[src/rtl/heatmap_frame_writer.sv]
// Walks a ROWS x COLS grid, maps each signed fixed-point node value to an RGB332 colour and writes it to pixel memory.
// Optional build macro HEATMAP_MARKER_EN forces the pixel at (MARK_ROW, MARK_COL) to purple.
module heatmap_frame_writer #(
  parameter int COLS        = 64,
  parameter int ROWS        = 64,
  parameter int ADDR_W      = 12,
  parameter int DATA_W      = 32,
  parameter int FRAC_BITS   = 27,
  parameter int WAIT_CYCLES = 2,
  parameter int MARK_ROW    = 0,
  parameter int MARK_COL    = 35
) (
  input  logic              clk_50,
  input  logic              reset,
  input  logic              comp_allow,
  input  logic              start,
  output logic              val_req,
  output logic [ADDR_W-1:0] val_addr,
  input  logic [DATA_W-1:0] val_data,
  output logic              write_en,
  output logic [ADDR_W-1:0] write_addr,
  output logic [7:0]        write_data,
  output logic              busy,
  output logic              done_write_sig
);

  typedef enum logic [2:0] {
    IDLE, READ, CAPTURE, WRITE, WAIT, ADVANCE, DONE
  } state_t;

  localparam logic [ADDR_W-1:0] LIN_LAST  = ADDR_W'(ROWS * COLS - 1);
  localparam logic [ADDR_W-1:0] COL_LAST  = ADDR_W'(COLS - 1);
  localparam logic [3:0]        WAIT_LAST = 4'((WAIT_CYCLES > 0) ? WAIT_CYCLES - 1 : 0);

  state_t state, state_next;
  logic [ADDR_W-1:0] lin, row, col;
  logic [3:0] wait_cnt;
  logic [2:0] colour_idx;
  logic [7:0] colour;
  logic abort;

  assign abort = reset || comp_allow;

  function automatic logic [7:0] palette(input logic [2:0] idx);
    case (idx)
      3'd0:    palette = 8'h03;
      3'd1:    palette = 8'h0F;
      3'd2:    palette = 8'h1F;
      3'd3:    palette = 8'h1C;
      3'd4:    palette = 8'h9C;
      3'd5:    palette = 8'hFC;
      3'd6:    palette = 8'hF0;
      default: palette = 8'hE0;
    endcase
  endfunction

  // Negative saturates to the coldest entry, >= 1.0 to the hottest; otherwise the top three fraction bits.
  always_comb begin
    colour_idx = val_data[FRAC_BITS-1 -: 3];
    if (val_data[DATA_W-1])
      colour_idx = 3'd0;
    else if (|val_data[DATA_W-2:FRAC_BITS])
      colour_idx = 3'd7;
  end

  logic unused_low_bits;
  assign unused_low_bits = ^val_data[FRAC_BITS-4:0];

`ifdef HEATMAP_MARKER_EN
  assign colour = (row == ADDR_W'(MARK_ROW) && col == ADDR_W'(MARK_COL)) ? 8'hE3 : palette(colour_idx);
`else
  logic unused_marker;
  assign unused_marker = (MARK_ROW == MARK_COL);
  assign colour = palette(colour_idx);
`endif

  always_ff @(posedge clk_50) begin
    if (abort)
      state <= IDLE;
    else
      state <= state_next;
  end

  always_ff @(posedge clk_50) begin
    if (abort || state == DONE) begin
      lin      <= '0;
      row      <= '0;
      col      <= '0;
      wait_cnt <= '0;
    end else begin
      if (state == WRITE)
        wait_cnt <= '0;
      else if (state == WAIT)
        wait_cnt <= wait_cnt + 4'd1;
      if (state == ADVANCE && lin != LIN_LAST) begin
        lin <= lin + 1'b1;
        if (col == COL_LAST) begin
          col <= '0;
          row <= row + 1'b1;
        end else begin
          col <= col + 1'b1;
        end
      end
    end
  end

  // Write port registers keep their last value through an abort; only reset clears them.
  always_ff @(posedge clk_50) begin
    if (reset) begin
      write_addr <= '0;
      write_data <= '0;
    end else if (state == CAPTURE && !comp_allow) begin
      write_addr <= lin;
      write_data <= colour;
    end
  end

  always_comb begin
    state_next = state;
    case (state)
      IDLE:    if (start && !comp_allow) state_next = READ;
      READ:    state_next = CAPTURE;
      CAPTURE: state_next = WRITE;
      WRITE:   state_next = (WAIT_CYCLES > 0) ? WAIT : ADVANCE;
      WAIT:    if (wait_cnt == WAIT_LAST) state_next = ADVANCE;
      ADVANCE: state_next = (lin == LIN_LAST) ? DONE : READ;
      DONE:    state_next = IDLE;
      default: state_next = IDLE;
    endcase
  end

  always_comb begin
    val_req        = (state == READ);
    val_addr       = (state == READ) ? lin : '0;
    write_en       = (state == WRITE);
    busy           = (state != IDLE) && (state != DONE);
    done_write_sig = (state == DONE);
  end

endmodule
[config.mk]
export PLATFORM = ihp-sg13g2
export DESIGN_NAME = heatmap_frame_writer
export DESIGN_NICKNAME = d
export VERILOG_FILES = /design/src/rtl/heatmap_frame_writer.sv
export SDC_FILE = /design/constraint.sdc
export NUM_CORES = 1
export LEC_CHECK = 0
export ABC_CLOCK_PERIOD_IN_PS = 3900
export BUFFER_PORTS_ARGS = -buffer_cell sg13g2_buf_2
export CAP_MARGIN = 0
export CELL_PAD_IN_SITES_DETAIL_PLACEMENT = 1
export CELL_PAD_IN_SITES_GLOBAL_PLACEMENT = 1
export CORE_UTILIZATION = 42
export CTS_CLUSTER_DIAMETER = 120
export CTS_CLUSTER_SIZE = 7
export DETAILED_ROUTE_END_ITERATION = 6
export GPL_TIMING_DRIVEN = 0
export PLACE_DENSITY_LB_ADDON = 0.1
export SLEW_MARGIN = 5
export SYNTH_ARGS = -nofsm -noshare
export SYNTH_HDL_FRONTEND = slang
export SYNTH_SLANG_ARGS = --single-unit
[constraint.sdc]
create_clock -name clk_50 -period 3.9 [get_ports clk_50]
set_clock_uncertainty 0.2 [all_clocks]
set_input_delay 0.78 -clock clk_50 [delete_from_list [all_inputs] [get_ports clk_50]]
set_output_delay 0.78 -clock clk_50 [all_outputs]
set_load 0.01 [all_outputs]
==> reports/metrics.cfg, run 1 <==
[global_route]
grt_pass1_wl_um = 11670
grt_overflow = 0
grt_usage_pct = 6.717
grt_max_degree = 9
grt_pass1_vias = 1809
antenna_found_initial = 0

[clock_tree]
path_clk_slew_ns = 0.04
cts.repair.resized = 0
cts_buffers = 9
htreeDepth = 3
cts_tree = built
clockBufferDepth = 2
root_buffer = buf_4
cts_setup_buffers = 0
hold_buffers = 0
clkLatencyLatePin_ns = 0.22
clock-sinks = 36

[cells_and_area]
fill_cells = 582
diodes = 0
final_common_cell = buf_2
final_layout_size_suffix_gt1_share_pct = 20.00
layout_common_cells = buf_2 (49), dfrbpq_1 (36), tiehi (36), nand2_1 (34), a21oi_1 (29)
nNetsFinal = 359
area_growth_pct = 25.76

[worst_hold_path]
hold_path.class = reg -> reg

[synth]
synth.area.top_cells = dfrbpq_1 (51%), a21oi_1 (7.6%), nand2_1 (7.1%)
synth_xor_area_share_pct = 2.086
synth_area_sq_mm = 0.003480
synth.largest_area_cell = dfrbpq_1
ys_seq_area_share_pct = 50.68
ys_ff_latch = 36
synth_area_per_cell_sq_um = 15.75
synth_mux_area_share_pct = 0
ys_types = 31
synth_cells = 221
ys.warnings.count = 1
synth-compound-area-share_pct = 10.95
synth_top_area_share_pct = 50.68
yosys.area_share.simple_pct = 30.97
synth_comb_area_leader = simple AND/OR/NAND/NOR gates

[critical_path]
crit_fanout = 8
cp_common_cell = buf_1
critPathKind = reg -> out
cp_slowest_cell = dfrbpq_1
crit_chain = buf_2, buf_1, nor2b_1, and2_1, buf_1, buf_1, and2_1, buf_2
critPathArrivalTime_ns = 1.40
crit_required_ns = 2.92
cp-start-kind = flip-flop
cp_slowest_stage_delay_ns = 0.18
critPathCaptureType = primary output

[route]
antenna_left = 0
route.vias.total = 1705
viasPerCell = 5.246
drt_wl_total_um = 7344
wl_metal3_um = 2880
metal4_length_um = 39
wl_per_cell_um = 22.60
drt_iter0_drc = 75
drcViolationCount = 0
wl_metal2_um = 4424
first_pass_iters = 4

[pwr]
power_frac_comb_pct = 3.5
pwr_density_cell_mw_per_mm2 = 159.8
total_leakage_power_nw = 201.0
pwr-share-clk_pct = 25.0
p_sw_share_pct = 14.77
internal-power_w = 0.0005957
switching_power_w = 0.0001033
seq_power_share_pct = 71.5
ir_worst_vdd_mv = 0.9617

[sta]
hold_viol_final = 0
max_slew_margin_pct = 86.65
holdWs_ns = 0.09806
finalCritPeriodShare_pct = 61.02
setup_violations = 0
final.min_clock_period_ns = 2.380
drv_fanout = 0
tns_ns = 0
drv_slew = 0
tightest_slew_ns = 0.3347
fmax_ghz = 0.4202
rsz0062_at_grt = no

[floorplan]
die_w_um = 126.0
num_rows = 23
ios = 72
die_h_um = 126.0
core_area_sq_mm = 0.007887
nWellTaps = 0
die-area_sq_mm = 0.01588
initial_utilization_pct = 44.12

[placement]
port-buffer-count = 46
gp_congestion = 0.4478
hpwlAfterDp_um = 5946

[status]
status = complete, no violations

[run]
cap_violations = 0

## routing by layer
layer | vias to the layer above | global-route usage, % | part of all wire, %
Metal3 | 11 | 9.177 | 39
Metal2 | 740 | 18.92 | 60
Metal5 | - | 0 | 0
Metal4 | 0 | 0 | 0.53
Metal1 | 954 | - | -
## sequential cells by signal, summed over array words and instances (netlist names)
| signal | flops |
|---|---|
| state | 3 |
| wait_cnt | 4 |
| write_data | 5 |
| write_addr | 12 |
| lin | 12 |
## final timing paths
path	from	cells past startpoint	endpoint	slack [ns]
max	state[2]	8	val_addr[3]	1.52
min	write_addr[0]	2	write_addr[0]	0.1
max reg2reg	state[1]	8	write_addr[10]	2.21
min reg2reg	write_addr[0]	2	write_addr[0]	0.1
## layout make-up
| class | instances | area (sq um) | share of cell area (%) |
|---|---|---|---|
| sequential | 36 | 1764 | 40.30 |
| multi-input combinational | 161 | 1531 | 34.99 |
| timing repair buffer | 56 | 489.9 | 11.19 |
| tie | 36 | 261.3 | 5.970 |
| clock buffer | 9 | 130.6 | 2.985 |
| buffer | 13 | 123.4 | 2.819 |
| inverter | 10 | 54.43 | 1.244 |
| clock inverter | 4 | 21.77 | 0.4975 |
## cell usage after synthesis (all sizes together)
cell and n:
a221oi 3, nor2b 6, a22oi 1, and3 1
nor3 12, nand2b 5, or2 2, nand2 34
inv 10, nor2 14, or3 3, nand4 4
buf 13, and4 2, nand3 3, o21ai 7
or4 2, dfrbpq 36, nand3b 4, a21oi 29
nor4 7, xor2 1, xnor2 4, and2 17
tiehi 1
## worst max-delay path, delay by kind of cell, from the launching register on
| family | cells | cell delay (ns) |
|---|---|---|
| AND/OR/NAND/NOR | 3 | 0.43 |
| flip-flops | 1 | 0.18 |
| buffers and inverters | 5 | 0.58 |
## power by group through the flow
stage,registers [W],logic (W),clock network [W]
floorplan,0.000506,0.0000138,0
global placement,0.000506,0.0000223,0
detailed placement,0.000506,0.0000241,0
CTS,0.000500,0.0000242,0.000182
global route,0.000499,0.0000280,0.000198
finish,0.000500,0.0000245,0.000175
## through the flow
stage                     worst slack (ns)  total power, W  instance area [sq um]  std cells  util [%]
after global routing                 1.352       0.0007247                   4376        325     55.49
final                                1.520       0.0006992                   4376        325     55.49
after detailed placement             1.740       0.0005301                   4224        312     53.55
after CTS                            1.481       0.0007060                   4376        325     55.49
after floorplan                      2.135       0.0005197                   3734        256         -
after global placement               1.945       0.0005283                   4151        302     52.63
## cell families (layout without fill, tap and decap cells)
logic type	Yosys count	in the layout
and+or+nand+nor	116	116
xor gates and xnor gates	5	5
DFF	36	36
AOI/OAI and AO/OA	40	40
other	1	36
buffers and inverters	23	92
Power figures use the tool's default switching activity.
==> inputs of run 2 (changes only) <==
- ABC_CLOCK_PERIOD_IN_PS: 3900 -> 2400
- CORE_UTILIZATION: 42 -> 39
- clock period: 3.9 -> 2.4 ns (I/O delays scaled with it)
==> run 2 against run 1 <==
Net effect: hold slack better by 0.0030 ns; wire length is 0.72% higher; non-clock buffer count stayed put; total power is 63% higher; clock power is 65% higher; global-route usage is 0.21 points lower; core utilization is 4.2 points lower; sequential power is 62% higher; sequential cell count stayed put; via count is 0.76% higher; design area stayed put; combinational power is 64% higher; critical endpoint unchanged.
==> reports/metrics.cfg, run 2 (synthesized netlist as in run 1, its figures left out) <==
[sta]
hold_viol_final = 0  ; unchanged
drv_fanout = 0  ; unchanged
fmax_ghz = 0.4641
finalCritPeriodShare_pct = 89.78
final.min_clock_period_ns = 2.155
setup_violations = 0  ; unchanged
tightest_slew_ns = 0.3349  ; was 0.3347 ns
tns_ns = 0  ; unchanged
rsz0062_at_grt = no  ; unchanged
drv_slew = 0  ; unchanged
holdWs_ns = 0.1010  ; was 0.09806 ns
max_slew_margin_pct = 86.64  ; was 86.65%

[route]
drcViolationCount = 0  ; unchanged
route.vias.total = 1718  ; was 1705
wl_per_cell_um = 22.76  ; was 22.60 um
drt_iter0_drc = 81  ; was 75
first_pass_iters = 4  ; unchanged
drt_wl_total_um = 7397  ; was 7344 um
metal4_length_um = 76  ; was 39 um
antenna_left = 0  ; unchanged
wl_metal2_um = 4049  ; was 4424 um
wl_metal3_um = 3270  ; was 2880 um
viasPerCell = 5.286  ; was 5.246

[cells_and_area]
utilization_pct = 51.28  ; was 55.49%
multi_input_area_sq_mm = 0.001531  ; unchanged
diodes = 0  ; unchanged
ff_latch_area_sq_mm = 0.001764  ; unchanged
final_layout_size_suffix_gt1_share_pct = 20.00  ; unchanged
nNetsFinal = 359  ; unchanged
design_area_sq_mm = 0.004376  ; unchanged
top_regs = lin (12), write_addr (12), write_data (5)  ; unchanged
fill_cells = 634  ; was 582
layout_common_cells = buf_2 (49), dfrbpq_1 (36), tiehi (36), nand2_1 (34), a21oi_1 (29)  ; unchanged
area_growth_pct = 25.76  ; unchanged
final_common_cell = buf_2  ; unchanged

[placement]
hpwlAfterDp_um = 5883  ; was 5946 um
gp_congestion = 0.4913  ; was 0.4478
post_dp_cell_area_sq_mm = 0.004224  ; unchanged
port-buffer-count = 46  ; unchanged

[clock_tree]
cts_tree = built  ; unchanged
cts_setup_buffers = 0  ; unchanged
htreeDepth = 3  ; unchanged
hold_buffers = 0  ; unchanged
clkLatencyLatePin_ns = 0.23  ; was 0.22 ns
path_clk_slew_ns = 0.04  ; about the same
clock-sinks = 36  ; unchanged
clockBufferDepth = 2  ; unchanged
cts.repair.resized = 0  ; unchanged
cts_buffers = 9  ; unchanged
root_buffer = buf_4  ; unchanged

[global_route]
antenna_found_initial = 0  ; unchanged
grt_overflow = 0  ; unchanged
grt_usage_pct = 6.510  ; was 6.717%
grt_max_degree = 9  ; unchanged
grt_pass1_vias = 1851  ; was 1809
grt_pass1_wl_um = 11700  ; was 11670 um

[floorplan]
nWellTaps = 0  ; unchanged
initial_utilization_pct = 40.77  ; was 44.12%
core_area_sq_mm = 0.008535  ; was 0.007887 sq mm
die_w_um = 129.5  ; was 126.0 um
num_rows = 24  ; was 23
die-area_sq_mm = 0.01676  ; was 0.01588 sq mm
ios = 72  ; unchanged
die_h_um = 129.5  ; was 126.0 um

[run]
cap_violations = 0  ; unchanged

[critical_path]
crit_chain = buf_2, buf_1, nor2b_1, and2_1, buf_1, buf_1, and2_1, buf_2  ; unchanged
crit_fanout = 8  ; unchanged
crit_required_ns = 1.72  ; was 2.92 ns
cp_common_cell = buf_1  ; unchanged
cp_slowest_stage_delay_ns = 0.19  ; was 0.18 ns
r2r_start = state[1]  ; unchanged
path_delay_family = buffers and inverters  ; unchanged
startpoint = state[2]  ; unchanged
critPathCaptureType = primary output  ; unchanged
crit_buf_inv = 5  ; unchanged
critPathArrivalTime_ns = 1.47  ; was 1.40 ns
cp-start-kind = flip-flop  ; unchanged
cp_slowest_cell = dfrbpq_1  ; unchanged
critPathKind = reg -> out  ; unchanged

[pwr]
pwr-share-clk_pct = 25.3  ; was 25.0%
pwr_density_cell_mw_per_mm2 = 260.8  ; was 159.8 mW/mm^2
p_sw_share_pct = 15.17  ; was 14.77%
switching_power_w = 0.0001731  ; was 0.0001033 W
seq_power_share_pct = 71.2  ; was 71.5%
internal-power_w = 0.0009678  ; was 0.0005957 W
power_frac_comb_pct = 3.5  ; about the same
total_leakage_power_nw = 240.6  ; was 201.0 nW
ir_worst_vdd_mv = 1.417  ; was 0.9617 mV

[worst_hold_path]
hold_path.class = reg -> reg  ; unchanged
hp-start = write_addr[11]  ; was write_addr[0]

[status]
status = complete, no violations  ; unchanged

==> run 2: metal layers <==
layer	track usage (%)	up-vias	share of wire (%)
Metal2	16.79	755	55
Metal5	0	-	0
Metal1	-	952	-
Metal4	0	0	1.0
Metal3	10.05	11	44
==> run 2: worst register-to-register path, delay by kind of cell, from the launching register on <==
kind                   cells  stage delay (ns)
AO/OA/AOI/OAI              1             0.07
buffers and inverters      7             0.88
flip-flops                 1             0.19
AND/OR/NAND/NOR            2             0.28
==> run 2: area by class of cell <==
type                    instances  share of cell area (%)
plain buffers                  13                   2.819
clock buffers                   9                   2.985
clock inverters                 4                  0.4975
inverters                      10                   1.244
multi-input cells             161                   34.99
flip-flops and latches         36                   40.30
tie cells                      36                   5.970
repair buffers                 56                   11.19
==> run 2: per-stage QoR <==
stage	total power (W)	instances	setup slack, ns
after floorplan	0.0008445	256	0.9355
after CTS	0.001152	325	0.1855
final	0.001141	325	0.2453
after detailed placement	0.0008617	312	0.4516
after global placement	0.0008589	302	0.6938
after global routing	0.001185	325	0.01934
==> run 2: final timing paths <==
check	end	slack (ns)	cells past startpoint
max reg2reg	write_addr[10]	0.66	10
min reg2reg	write_addr[11]	0.10	2
max	val_addr[3]	0.25	8
min	write_addr[11]	0.10	2
==> run 2: power by group through the flow <==
| stage | Sequential (W) | Combinational [W] | Clock (W) |
|---|---|---|---|
| 2_1_floorplan | 0.000822 | 0.0000225 | 0 |
| 3_3_place_gp | 0.000822 | 0.0000367 | 0 |
| 3_5_place_dp | 0.000822 | 0.0000394 | 0 |
| 4_1_cts | 0.000812 | 0.0000399 | 0.000300 |
| 5_1_grt | 0.000811 | 0.0000460 | 0.000328 |
| 6_report | 0.000812 | 0.0000403 | 0.000289 |
==> inputs of run 3 (changes only) <==
- ABC_CLOCK_PERIOD_IN_PS: 2400 -> 1800
- CORE_UTILIZATION: 39 -> 35
- SKIP_LAST_GASP: default -> 1
- clock period: 2.4 -> 1.8 ns (I/O delays scaled with it)
==> run 3 against run 2 <==
Net effect: sequential power grew 33%; sequential share of layout area is 0.35 points lower; clock-buffer cell count is the same; first-iteration DRC count is 22% higher; wire length shrank 1.0%; critical path type unchanged; largest cell class unchanged.
==> reports/metrics.cfg, run 3 (synthesized netlist as in run 1, its figures left out) <==
[status]
status = complete, no violations  ; unchanged

[clock_tree]
clock-sinks = 36  ; unchanged
hold_buffers = 0  ; unchanged
cts_tree = built  ; unchanged
clockBufferDepth = 2  ; unchanged
path_clk_slew_ns = 0.04  ; about the same
root_buffer = buf_4  ; unchanged
clkLatencyLatePin_ns = 0.23  ; about the same
htreeDepth = 3  ; unchanged
cts_buffers = 9  ; unchanged

[route]
antenna_left = 0  ; unchanged
viasPerCell = 5.248  ; was 5.286
first_pass_iters = 4  ; unchanged
drt_iter0_drc = 99  ; was 81
wl_per_cell_um = 22.39  ; was 22.76 um
drt_wl_total_um = 7322  ; was 7397 um
route.vias.total = 1716  ; was 1718
drcViolationCount = 0  ; unchanged

[floorplan]
die-area_sq_mm = 0.01815  ; was 0.01676 sq mm
initial_utilization_pct = 35.64  ; was 40.77%
num_rows = 26  ; was 24
die_w_um = 134.7  ; was 129.5 um
core_area_sq_mm = 0.009765  ; was 0.008535 sq mm
nWellTaps = 0  ; unchanged
die_h_um = 134.7  ; was 129.5 um
ios = 72  ; unchanged

[global_route]
grt_max_degree = 9  ; unchanged
grt_pass1_wl_um = 11680  ; was 11700 um
antenna_found_initial = 0  ; unchanged
grt_overflow = 0  ; unchanged
grt_usage_pct = 5.867  ; was 6.510%
grt_pass1_vias = 1830  ; was 1851

[cells_and_area]
final_layout_size_suffix_gt1_share_pct = 21.10  ; was 20.00%
nNetsFinal = 361  ; was 359
fill_cells = 705  ; was 634
top_regs = lin (12), write_addr (12), write_data (5)  ; unchanged
final_common_cell = buf_2  ; unchanged
stdcell_count = 327  ; was 325
ff_latch_area_sq_mm = 0.001764  ; unchanged
area_growth_pct = 26.85  ; was 25.76%
multi_input_area_sq_mm = 0.001537  ; was 0.001531 sq mm
layout_common_cells = buf_2 (50), dfrbpq_1 (36), tiehi (36), nand2_1 (34), a21oi_1 (29)  ; was buf_2 (49), dfrbpq_1 (36), tiehi (36), nand2_1 (34), a21oi_1 (29)
diodes = 0  ; unchanged

[sta]
setup_violations = 0  ; unchanged
drv_slew = 0  ; unchanged
final.min_clock_period_ns = 1.678
fmax_ghz = 0.5960
hold_viol_final = 0  ; unchanged
tns_ns = 0  ; unchanged
finalCritPeriodShare_pct = 93.21
drv_fanout = 0  ; unchanged
tightest_slew_ns = 0.3439  ; was 0.3349 ns
max_slew_margin_pct = 86.29  ; was 86.64%
rsz0062_at_grt = no  ; unchanged

[pwr]
total_leakage_power_nw = 320.9  ; was 240.6 nW
ir_worst_vdd_mv = 2.378  ; was 1.417 mV
pwr_density_cell_mw_per_mm2 = 344.0  ; was 260.8 mW/mm^2

[placement]
port-buffer-count = 46  ; unchanged
gp_congestion = 0.4666  ; was 0.4913
hpwlAfterDp_um = 5864  ; was 5883 um
dp.cells = 312  ; unchanged

[run]
cap_violations = 0  ; unchanged

[worst_hold_path]
hold_end = write_addr[7]  ; was write_addr[11]
hp-start = reset  ; was write_addr[11]
hold_path_depth = 2  ; unchanged
hold_path.class = in -> reg  ; was reg -> reg

[critical_path]
critPathArrivalTime_ns = 1.12  ; was 1.47 ns
r2r_start = state[2]  ; was state[1]
critPathKind = reg -> out  ; unchanged
reg2regPathDepth = 9  ; was 10
crit_fanout = 8  ; unchanged
crit_required_ns = 1.24  ; was 1.72 ns
cp-start-kind = flip-flop  ; unchanged
critPathCaptureType = primary output  ; unchanged
reg2reg_to = write_data[4]  ; was write_addr[10]
ff2ff_setup_slack_ns = 0.23  ; was 0.66 ns

run 3: cell count changes in the layout (fill, tap and decap cells not counted), sizes merged:
cell,delta
buf,+2
run 3: through the flow:
| stage | power (W) | area (sq um) | util [%] | worst slack (ns) | hold slack [ns] |
|---|---|---|---|---|---|
| 4_1_cts | 0.001535 | 4393 | 44.98 | 0.08994 | 0.06134 |
| 3_3_place_gp | 0.001145 | 4151 | 42.51 | 0.2412 | 0.08440 |
| 6_report | 0.001519 | 4414 | 45.21 | 0.1222 | 0.06584 |
| 5_1_grt | 0.001578 | 4414 | 45.21 | 0.02538 | 0.04157 |
| 3_5_place_dp | 0.001148 | 4224 | 43.26 | 0.06561 | 0.08812 |
| 2_1_floorplan | 0.001126 | 3734 | - | 0.4555 | 0.08355 |
run 3: worst max path at each step:
| stage | from | to | slack, ns | cells after the start |
|---|---|---|---|---|
| after floorplan | state[2] | val_addr[10] | 0.46 | 5 |
| final | state[2] | val_addr[1] | 0.12 | 7 |
| after global routing | state[2] | val_addr[0] | 0.03 | 7 |
| after CTS | state[2] | val_addr[4] | 0.09 | 7 |
| after global placement | reset | lin[9] | 0.24 | 5 |
| after detailed placement | state[2] | val_addr[4] | 0.07 | 8 |
run 3: power breakdown:
group	total (W)	switching [W]	internal (W)
combinational	0.0000562	0.0000344	0.0000218
sequential	0.00108	0.00000130	0.00108
clock	0.000379	0.000189	0.000190
total	0.00152	0.000225	0.00129
run 3: area by class of cell:
type,instances,share of cell area (%)
clock buffer,9,2.959
tie,36,5.919
multi-input combinational,161,34.81
timing repair buffer,59,12.00
buffer,12,2.631
sequential,36,39.95
inverter,10,1.233
clock inverter,4,0.4932
run 3: critical path, stage by stage (launching register included):
cell and delay [ns]:
dfrbpq_1 0.18, buf_2 0.08, buf_2 0.12, nor2b_2 0.08
and2_2 0.15, buf_1 0.10, and2_1 0.10, buf_2 0.09
run 3: timing repair:
action,CTS,global route
resized for setup,5,0
setup buffers,0,3
endpoints found under the setup margin,9,3
run 3: routing by layer:
metal   vias up  GRT usage [%]  wire [um]
Metal5        -              0          0
Metal4        0              0         18
Metal3       10          8.461       2903
Metal2      750          15.90       4400
Metal1      956              -          -
